$ cat src/rtl/sum_serial_ctrl.sv
// Bit-serial adder controller: one full-adder cell plus carry flop, LSB first.
// Optional signed-overflow output ovf is enabled by defining SUM_SERIAL_OVF_EN.
module sum_serial_ctrl #(
    parameter int WIDTH = 8
) (
    input  logic             clk,
    input  logic             rst,
    input  logic             start,
    input  logic [WIDTH-1:0] a,
    input  logic [WIDTH-1:0] b,
    input  logic             cin,
    output logic             busy,
    output logic             done,
    output logic [WIDTH-1:0] s,
    output logic             cout
`ifdef SUM_SERIAL_OVF_EN
    ,
    output logic             ovf
`endif
);

    localparam int CNT_W = (WIDTH > 2) ? $clog2(WIDTH) : 1;
    localparam logic [CNT_W-1:0] LAST = CNT_W'(WIDTH - 1);

    localparam logic [1:0] IDLE = 2'd0;
    localparam logic [1:0] RUN  = 2'd1;
    localparam logic [1:0] DONE = 2'd2;

    logic [1:0]       state;
    logic [WIDTH-1:0] op_a;
    logic [WIDTH-1:0] op_b;
    logic [WIDTH-1:0] res;
    logic [CNT_W-1:0] cnt;
    logic             carry;
    logic             sum_bit;
    logic             carry_next;

    // The single full-adder cell shared by every bit position.
    assign sum_bit    = op_a[0] ^ op_b[0] ^ carry;
    assign carry_next = (op_a[0] & op_b[0]) | (carry & (op_a[0] ^ op_b[0]));

    assign busy = (state != IDLE);
    assign done = (state == DONE);

    always_ff @(posedge clk or posedge rst) begin
        if (rst) begin
            state <= IDLE;
            op_a  <= '0;
            op_b  <= '0;
            res   <= '0;
            cnt   <= '0;
            carry <= 1'b0;
            s     <= '0;
            cout  <= 1'b0;
`ifdef SUM_SERIAL_OVF_EN
            ovf   <= 1'b0;
`endif
        end else begin
            case (state)
                IDLE: begin
                    if (start) begin
                        op_a  <= a;
                        op_b  <= b;
                        carry <= cin;
                        cnt   <= '0;
                        state <= RUN;
                    end
                end
                RUN: begin
                    res   <= {sum_bit, res[WIDTH-1:1]};
                    carry <= carry_next;
                    op_a  <= op_a >> 1;
                    op_b  <= op_b >> 1;
                    cnt   <= cnt + 1'b1;
                    // Final bit: publish the completed result directly, including this cycle's sum bit.
                    if (cnt == LAST) begin
                        s     <= {sum_bit, res[WIDTH-1:1]};
                        cout  <= carry_next;
`ifdef SUM_SERIAL_OVF_EN
                        ovf   <= carry ^ carry_next;
`endif
                        state <= DONE;
                    end
                end
                DONE: begin
                    state <= IDLE;
                end
                default: begin
                    state <= IDLE;
                end
            endcase
        end
    end

endmodule

$ cat config.mk
export PLATFORM = ihp-sg13g2
export DESIGN_NAME = sum_serial_ctrl
export DESIGN_NICKNAME = d
export VERILOG_FILES = /design/src/rtl/sum_serial_ctrl.sv
export SDC_FILE = /design/constraint.sdc
export NUM_CORES = 1
export LEC_CHECK = 0
export BUFFER_PORTS_ARGS = -buffer_cell sg13g2_buf_2
export CORE_MARGIN = 20
export CORE_UTILIZATION = 59
export DETAILED_ROUTE_END_ITERATION = 8
export PLACE_DENSITY = 0.94
export SLEW_MARGIN = 20
export SYNTH_ARGS = -nofsm -noshare
export SYNTH_HDL_FRONTEND = slang
export SYNTH_SLANG_ARGS = --single-unit
$ cat constraint.sdc
create_clock -name clk -period 3.5 [get_ports clk]
set_clock_uncertainty 0.05 [all_clocks]
set_input_delay 0.7 -clock clk [delete_from_list [all_inputs] [get_ports clk]]
set_output_delay 0.7 -clock clk [all_outputs]
set_load 0.005 [all_outputs]
==> summary.md, run 1 <==
| Metric | Value |
|---|---|
| CTS sink cnt | 38 |
| Share of cells above drive strength 1 | between 20% and 30% |
| Buffers on Ports | 30 |
| Initial Util | 63.6% |
| Initial antenna violation count | 0 |
| Multi-input logic area | 1140 µm² |
| Die Wd | 113 µm |
| Max-fanout violation count | 0 |
| Die ar. | 12,800 µm² |
| R2r setup slk | 2.03 ns |
| Rel. slew slack | 89.0% |
| Crit path to | op_a[2] |
| Final setup fails | 0 |
| Yosys reg bits | 38 |
| Final Cell Area | 3520 µm² |
| GPL Wtd Cong | ~0.52 |
| Metal2 wire length | 2690 µm |
| Cells after DPL | 160 |
| Syn nets | 145 |
| Max Used Layer | Metal4 |
| Cells after Synth | 125 |
| CTS Buf Count | 9 |
| NumNets Final | between 150 and 200 |
| Yosys cell types | 23 |
| Grt ovf | 0 |
| Reg-to-Reg End | op_a[2] |
| Largest net degree at the start of global routing | 9 |
| Detail Route Antenna Nets | 0 |
| Fin crit share | 47.2% |
| HPWL Detailed | 3660 µm |
| Syn_area_per_cell | 25.2 µm² |
| P per Cell Area | between 400 and 500 nW/µm² |
| Wire per inst | 28.5 µm |
| Synthesized area | between 3000 and 4000 µm² |
| Antenna cells | 0 |
| R2R cell count | 5 |
| Slew @ Worst Pin | 0.276 ns |
| Fmax achieved | 605 MHz |
| Hold Fails Final Rpt | 0 |
| Most frequent cell on the critical path | buf_1 |
| Wire length on Metal4 | 49 µm |
| Cell Rows | 18 |
| Vias | about 1,100 |
| Placed Instance Area | 3380 µm² |
| Chip height | 113 µm |
| Top cells by count, synth | 46 x mux2_1, 38 x dfrbpq_1, 9 x o21ai_1 |
| Critical-path cell list | buf_2, nor2_2, or2_1, buf_1, buf_1, mux2_1 |
| Post-CTS Hold Buffers | 0 |
| Final Util | 70.9% |
| Critical R2R Launch | state[0] |
| Slew Limit Fails | 0 |
| H-tree Lvls | 3 |
| Setup crit start kind | primary input |
| # fillers | 195 |
| Storage cell area | between 1500 and 2000 µm² |
| Maximum vdd drop | 2.80 mV |
| Layout Cells excl Fill | 171 |
| CP arrival | 1.71 ns |
| Post-route minimum period | approximately 1.7 ns |
| Critical path capture point type | flop |
| Most common cell in the netlist | mux2_1 |
| Postcts setup bufs | 0 |
| Total routed wirelength | 4870 µm |
| Layout Area Growth over Synthesis | 11.6% |
| Total GRT Usage | 5.78% |
| Critical path's largest stage delay | approximately 0.24 ns |
| Clock transition at path regs | 0.04 ns |
| Final setup TNS | 0 ns |
| Vias/cell | 6.28 |
| CP max-delay cell | buf_1 |
| Share of the synthesized area in the top cell type | 59.0% |
| Well Taps | 0 |
| CP startpoint | start |
| Iter 0 DRT Violations | 64 |
| Synth area leader | dfrbpq_1 |
| Synth area leaders | dfrbpq_1 59%, mux2_1 26%, o21ai_1 2.6%, buf_8 1.5%, buf_16 1.4% |
| Kind of critical path | primary input to flop |
| Crit Path Max Fanout | 8 |
| Post-CTS resize count | 0 |
| Synth Flop Type | dfrbpq_1 |
| Max-Cap Viols | 0 |
| Leakage power | roughly 0.12 µW |
| Initial DRT Pass Iterations | 4 |
| Clk buf depth | 2 |
| Hold_ws | 0.259 ns |
| CTS tree | built |
| WL Metal3 | 2120 µm |
| CTS Root Cell | buf_4 |
| Core area | a little under 5000 µm² |
| Boundary Pins | 31 |
| Clock Latency Late Sink | 0.22 ns |
| Post-synthesis sequential area ratio | slightly below 60% |
| Status | finished clean |
| RSZ-0062 raised after global routing | no |
| Hold Crit Class | flop to flop |
| First-pass GRT wire length | 7730 µm |
| Worst Path Required | 3.55 ns |
| Vias in the first global route | between 1,000 and 1,500 |
| DRC Markers | 0 |
| Yosys warns | 1 |
[state kept, by name (all words and copies together) (netlist names)]
signal / cells
state: 2
cout: 1
carry: 1
cnt: 3
op_b: 8
res: 7
op_a: 8
s: 8
[placed cells by master (no fill, tap or decap), types with 2 or more instances in the layout]
master    netlist  layout
xnor2_1         2       2
o21ai_1         9       9
nor2_1          2       2
and2_1          2       2
mux2_1         46      46
buf_1           0      10
buf_4           2       9
nand3_1         2       2
nand2b_1        2       2
buf_2           0      30
dfrbpq_1       38      38
inv_1           4       6
nand2_1         3       3
[worst min-delay path by stage]
| stage | end | slack (ns) | cells past startpoint | start |
|---|---|---|---|---|
| floorplan | op_a[7] | 0.22 | 2 | op_a[7] |
| global placement | cout | 0.23 | 2 | cout |
| detailed placement | cout | 0.25 | 2 | cout |
| CTS | cout | 0.26 | 2 | cout |
| global route | op_b[7] | 0.27 | 2 | op_b[7] |
| finish | cout | 0.26 | 2 | cout |
[cell families after synthesis]
logic type | share of synthesized area (%)
flip-flops | 59.0
XOR/XNOR | 0.920
buffers and inverters | 4.89
AND/OR/NAND/NOR | 5.00
AO/OA/AOI/OAI | 3.74
multiplexers | 26.5
[worst max-delay path: cells and delay by family]
| kind | cells | cell delay (ns) |
|---|---|---|
| buffers and inverters | 3 | 0.54 |
| AND/OR/NAND/NOR | 2 | 0.27 |
| multiplexers | 1 | 0.21 |
[through the flow]
stage | worst slack [ns] | total power, µW
2_1_floorplan | 1.88 | 1340
3_3_place_gp | 1.70 | 1400
3_5_place_dp | 1.64 | 1440
4_1_cts | 1.87 | 1630
5_1_grt | 1.82 | 1700
6_report | 1.85 | 1620
[per-layer routing]
layer	track usage (%)	up-vias
Metal2	15.5	493
Metal4	0	0
Metal1	-	564
Metal3	8.53	17
Metal5	0	-
[area by class of cell]
| cell class | instances | share of cell area [%] |
|---|---|---|
| flip-flops and latches | 38 | 52.9 |
| clock buffers | 9 | 3.71 |
| inverters | 5 | 0.928 |
| repair buffers | 40 | 9.79 |
| multi-input cells | 77 | 32.4 |
| clock inverters | 2 | 0.309 |
[where the power goes]
group	switching [µW]	internal, µW
registers	88.2	873
logic	169	298
clock network	97.6	95.9
total	355	1270
Note: power is estimated with default switching activity, not from simulation.
==> run 2: changes to the inputs <==
- CORE_UTILIZATION: 59 -> 50
- PLACE_DENSITY: 0.94 -> 0.85
- clock period: 3.5 -> 1.35 ns (I/O delays scaled with it)
==> run 2 against run 1 <==
First-iteration DRC count is 28% lower. Register-to-register slack worse by 1.8 ns. Final area is 1.2% higher. Sequential share of layout area is 0.62 points lower. Hold slack worse by 0.089 ns. Global-route usage is 0.81 points lower. Highest routed layer unchanged. Wire length is 4.6% lower. Critical path type is now flop to output pin. Largest power group unchanged. Critical endpoint is now busy. Sequential cell count stayed put. Non-clock buffer count is 2 higher. Largest cell class unchanged.
==> summary.md, run 2 (synthesis gave the netlist of run 1 again) <==
| Metric | Value |
|---|---|
| First-pass GRT wire length | 7540 µm (-2.4%) |
| Hold Fails Final Rpt | 0 (unchanged) |
| Boundary Pins | 31 (unchanged) |
| Final setup fails | 0 (unchanged) |
| Final setup TNS | 0 ns (unchanged) |
| Hold Path Depth | 3 (+1) |
| Worst Path Required | 1.03 ns (-2.52 ns) |
| CTS Root Cell | buf_4 |
| Cell Rows | 20 (+2) |
| Maximum vdd drop | 10.8 mV (+290%) |
| R2R cell count | 4 (-1) |
| Vias/cell | 6.01 (-4.3%) |
| Most common cell after layout, fill and taps aside | mux2_1 |
| Kind of cell adding the most delay to the critical path | buffers and inverters |
| Leakage power | 0.172 µW (+45%) |
| Largest net degree at the start of global routing | 9 (unchanged) |
| Buffers on Ports | 30 (unchanged) |
| Commonest cells after routing, fill and taps aside | 46 x mux2_1, 38 x dfrbpq_1, 36 x buf_2 |
| Share of cells above drive strength 1 | 28.3% (+3.8 points) |
| Critical path's largest stage delay | 0.22 ns (-0.02 ns) |
| Setup crit start kind | flop |
| R2r setup slk | 0.26 ns (-1.77 ns) |
| Fmax achieved | between 800 and 900 MHz |
| CTS tree | built |
| Well Taps | 0 (unchanged) |
| Layout Cells excl Fill | 173 (+1.2%) |
| CTS sink cnt | 38 (unchanged) |
| Fin crit share | around 86% |
| Crit Path Max Fanout | 7 (-1) |
| Chip height | 119 µm (+5.6%) |
| Total GRT Usage | 4.97% (-0.81 points) |
| Rel. slew slack | 92.6% (+3.6 points) |
| Total routed wirelength | 4640 µm (-4.6%) |
| Post-CTS resize count | 0 (unchanged) |
| Layout Area Growth over Synthesis | 12.9% |
| Max-Cap Viols | 0 (unchanged) |
| Grt ovf | 0 (unchanged) |
| Critical R2R Launch | state[0] |
| Critical-path cell list | buf_1, nor2_1, inv_1, buf_2 |
| Initial Util | 52.7% (-11 points) |
| Hold Crit Class | primary input to flop |
| Clock Latency Late Sink | 0.22 ns (about the same) |
| Worst path depth | 4 (-2) |
| Postcts setup bufs | 0 (unchanged) |
| Slew Limit Fails | 0 (unchanged) |
| Cells after DPL | 162 (+1.3%) |
| Die Wd | 119 µm (+5.6%) |
| CP max-delay cell | dfrbpq_1 |
| HPWL Detailed | 3730 µm (+1.8%) |
| Reg-to-Reg End | op_b[6] |
| Iter 0 DRT Violations | 46 (-28%) |
| P per Cell Area | 1170 nW/µm² (+150%) |
| CTS Buf Count | 9 (unchanged) |
| Slew @ Worst Pin | 0.185 ns (-0.0905 ns) |
| Worst min-delay path endpoint | op_b[7] |
| Die ar. | 14,300 µm² (+11%) |
| Detail Route Antenna Nets | 0 (unchanged) |
| Post-route minimum period | 1.17 ns |
| Antenna cells | 0 (unchanged) |
| Vias in the first global route | 1,196 (+2.1%) |
| DRC Markers | 0 (unchanged) |
| Clk buf depth | 2 (unchanged) |
| Worst path buffer plus inverter count | 3 (unchanged) |
| RSZ-0062 raised after global routing | no |
| Initial antenna violation count | 0 (unchanged) |
| Max-fanout violation count | 0 (unchanged) |
| Top flop regs | op_a x8, op_b x8, s x8 |
| H-tree Lvls | 3 (unchanged) |
| GPL Wtd Cong | 0.492 (-4.9%) |
| Core area | 5990 µm² (+21%) |
| Initial DRT Pass Iterations | 4 (unchanged) |
| Clock transition at path regs | 0.04 ns (about the same) |
| Critical path capture point type | output pin |
| CP arrival | 0.85 ns (-0.86 ns) |
| Kind of critical path | flop to output pin |
| Wire per inst | 26.8 µm (-5.7%) |
| # fillers | 311 (+59%) |
| Vias | 1,040 (-3.2%) |
| NumNets Final | 193 (+1.0%) |
| Min-delay src | b[7] |
| Status | finished clean |
| Post-CTS Hold Buffers | 0 (unchanged) |
-- run 2: layout make-up --
class / instances / area (µm²) / area share, %
repair buffers: 42 / 386 / 10.9
inverters: 5 / 32.7 / 0.917
clock inverters: 2 / 10.9 / 0.306
clock buffers: 9 / 131 / 3.67
flip-flops and latches: 38 / 1860 / 52.3
multi-input cells: 77 / 1140 / 32.0
-- run 2: through the flow --
step           instance area, µm²  total power [µW]  setup slack, ns  util (%)  hold slack (ns)
2_1_floorplan                3160              3480            0.161         -            0.223
3_3_place_gp                 3420              3660            0.232      57.1            0.236
3_5_place_dp                 3420              3740            0.195      57.1            0.245
4_1_cts                      3560              4220            0.169      59.5            0.159
5_1_grt                      3560              4400            0.110      59.5            0.154
6_report                     3560              4180            0.185      59.5            0.169
-- run 2: worst min-delay path, cell delays in order --
cell and delay [ns]:
buf_2 0.06, nand3_1 0.04, nand2_1 0.04
-- run 2: where the power goes --
group / internal (µW) / total [µW] / switching [µW]
Combinational: 786 / 1210 / 424
Sequential: 2270 / 2490 / 227
Clock: 248 / 481 / 233
-- run 2: worst max path at each step --
stage / slack, ns / start / end
CTS: 0.17 / state[1] / busy
global placement: 0.23 / start / op_b[5]
floorplan: 0.16 / rst / carry
global route: 0.11 / state[1] / busy
finish: 0.18 / state[1] / busy
detailed placement: 0.20 / start / op_b[2]
-- run 2: layer usage --
metal / vias to the layer above / track usage, % / wire, µm
Metal3: 14 / 7.79 / 2000
Metal5: - / 0 / 0
Metal4: 0 / 0 / 76
Metal1: 569 / - / -
Metal2: 457 / 12.7 / 2560
==> run 3: changes to the inputs <==
- CORE_ASPECT_RATIO: not set -> 1.75
- CORE_UTILIZATION: 50 -> 45
- PLACE_DENSITY: 0.85 -> 0.78
==> run 3 against run 2 <==
Core utilization fell by 5.8 points. Highest routed layer unchanged. Global-route usage fell by 0.36 points. Hold slack got worse by 0.00067 ns. Sequential share of layout area fell by 0.13 points. Die area rose by 9.2%. Non-clock buffer count rose by 1. Combinational power barely moved. Final area rose by 0.25%. First-iteration DRC count fell by 33%. Clock power rose by 1%. Sequential power barely moved.
==> summary.md, run 3 (synthesis gave the netlist of run 1 again) <==
| Metric | Value |
|---|---|
| Status | finished clean |
| Iter 0 DRT Violations | 31 (-33%) |
| Postcts setup bufs | 0 (unchanged) |
| Sequential share of power | 59.4% (-0.2 points) |
| Setup crit start kind | flop |
| CTS Root Cell | buf_4 |
| Slew Limit Fails | 0 (unchanged) |
| Grt ovf | 0 (unchanged) |
| NumNets Final | 194 (+0.52%) |
| Largest net degree at the start of global routing | 9 (unchanged) |
| Storage cell area | 1860 µm² (unchanged) |
| Metal4 usage | 0% (unchanged) |
| Leakage power | 0.215 µW (+25%) |
| Rel. slew slack | 91.9% (-0.72 points) |
| Worst path buffer plus inverter count | 3 (unchanged) |
| Clock Latency Late Sink | 0.22 ns (about the same) |
| Kind of cell adding the most delay to the critical path | buffers and inverters |
| Hold Fails Final Rpt | 0 (unchanged) |
| CTS sink cnt | 38 (unchanged) |
| RSZ-0062 raised after global routing | no |
| Post-CTS resize count | 0 (unchanged) |
| Kind of critical path | flop to output pin |
| CP arrival | 0.84 ns (about the same) |
| R2R cell count | 4 (unchanged) |
| Layout Area Growth over Synthesis | 13.2% |
| Wire length on Metal4 | 39 µm (-49%) |
| Chip height | 151 µm (+26%) |
| Die ar. | 15,600 µm² (+9.2%) |
| Initial DRT Pass Iterations | 4 (unchanged) |
| CTS Buf Count | 9 (unchanged) |
| Max-Cap Viols | 0 (unchanged) |
| Fin crit share | 85.6% (-0.70 points) |
| Int Pwr | 3300 µW (about the same) |
| Top flop regs | op_a x8, op_b x8, s x8 |
| Critical R2R Launch | state[0] |
| Vias | 1,030 (-0.96%) |
| CP max-delay cell | dfrbpq_1 |
| GPL Wtd Cong | 0.520 (+5.8%) |
| Clk buf depth | 2 (unchanged) |
| Post-route minimum period | 1.16 ns (-0.00949 ns) |
| Metal2 usage | 13.1% (+0.43 points) |
| Metal2 wire length | 2770 µm (+8.0%) |
| Clk pwr share | 11.6% (about the same) |
| Share of cells above drive strength 1 | 27.0% (-1.3 points) |
| Boundary Pins | 31 (unchanged) |
| Multi-input logic area | 1140 µm² (unchanged) |
| First-pass GRT wire length | 7470 µm (-0.86%) |
| Cell Rows | 28 (+40%) |
| Clock transition at path regs | 0.04 ns (about the same) |
| Critical path capture point type | output pin |
| Comb pwr share | 29.0% (about the same) |
| P per Cell Area | 1170 nW/µm² (-0.24%) |
| Final setup fails | 0 (unchanged) |
| Final Util | 53.7% (-5.8 points) |
| Wire per inst | 26.6 µm (-0.68%) |
| Total GRT Usage | 4.61% (-0.36 points) |
| Worst Path Required | 1.03 ns (about the same) |
| DRC Markers | 0 (unchanged) |
| Critical-path cell list | buf_1, nor2_1, inv_1, buf_2 |
| Pre-CTS WS | 0.216 ns (+0.0210 ns) |
| Post-CTS Hold Buffers | 0 (unchanged) |
| Reg-to-Reg End | op_a[2] |
| Final setup TNS | 0 ns (unchanged) |
| Setup ws final | 0.194 ns (+0.00949 ns) |
| Cells after DPL | 163 (+0.62%) |
| Layout Cells excl Fill | 174 (+0.58%) |
| Metal3 usage | 6.34% (-1.5 points) |
| Hold Crit Class | primary input to flop |
| HPWL Detailed | 3620 µm (-2.9%) |
| Die Wd | 103 µm (-14%) |
| Net Sw Frac | 21.1% (-0.047 points) |
| CTS tree | built |
| Min-delay src | b[7] |
| Hold Path Depth | 3 (unchanged) |
| Vias/cell | 5.92 (-1.5%) |
| Gr busiest metal | Metal2 |
| Worst min-delay path endpoint | op_b[7] |
| Buffers on Ports | 30 (unchanged) |
| Detail Route Antenna Nets | 0 (unchanged) |
| Most common cell after layout, fill and taps aside | mux2_1 |
| Total routed wirelength | 4640 µm (-0.11%) |
| Fmax achieved | 865 MHz (+0.82%) |
| Initial Util | 47.4% (-5.3 points) |
| # fillers | 352 (+13%) |
| Max-fanout violation count | 0 (unchanged) |
| WL Metal3 | 1830 µm (-8.6%) |
| Maximum vdd drop | 6.82 mV (-37%) |
| Core area | 6660 µm² (+11%) |
| H-tree Lvls | 3 (unchanged) |
| Placed Instance Area | 3430 µm² (+0.27%) |
| Net Switching | 882 µW (-0.21%) |
| Critical path's largest stage delay | 0.21 ns (about the same) |
| Commonest cells after routing, fill and taps aside | 46 x mux2_1, 38 x dfrbpq_1, 33 x buf_2 |
| Initial antenna violation count | 0 (unchanged) |
| Crit Path Max Fanout | 8 (+1) |
| R2r setup slk | 0.28 ns (+0.02 ns) |
| Slew @ Worst Pin | 0.203 ns (+0.0180 ns) |
| Antenna cells | 0 (unchanged) |
| Well Taps | 0 (unchanged) |
| Final Cell Area | 3570 µm² (+0.25%) |
| Vias in the first global route | 1,164 (-2.7%) |
-- run 3: power by group through the flow --
| stage | clock (µW) | combinational (µW) | sequential [µW] |
|---|---|---|---|
| 6_report | 486 | 1210 | 2480 |
| 5_1_grt | 537 | 1320 | 2530 |
| 4_1_cts | 497 | 1230 | 2490 |
| 3_5_place_dp | 0 | 1220 | 2510 |
| 3_3_place_gp | 0 | 1180 | 2490 |
| 2_1_floorplan | 0 | 1040 | 2440 |
-- run 3: area by class of cell --
cell class              count  share of cell area (%)
clock buffers               9                    3.66
clock inverters             2                   0.305
inverters                   5                   0.915
multi-input cells          77                    31.9
flip-flops and latches     38                    52.1
repair buffers             43                    11.1
-- run 3: layer usage --
metal	up-vias	part of all wire, %
Metal1	570	-
Metal3	8	39
Metal4	0	0.84
Metal5	-	0
Metal2	452	60
-- run 3: through the flow --
step	total power, µW	hold WS [ns]
after floorplan	3480	0.223
after global placement	3680	0.239
after detailed placement	3730	0.244
after CTS	4220	0.164
after global routing	4390	0.157
final	4180	0.169
-- run 3: worst min-delay path, cell delays in order --
cell	delay [ns]
buf_2	0.06
nand3_1	0.04
nand2_1	0.04
-- run 3: how the worst max path moves through the flow --
stage                         from       to  slack, ns  cells past startpoint
after global routing      state[1]     done       0.11                      3
after CTS                 state[1]     busy       0.18                      4
after floorplan                rst    carry       0.16                      1
after detailed placement     start  op_a[2]       0.22                      5
after global placement       start  op_a[2]       0.25                      5
final                     state[1]     busy       0.19                      4
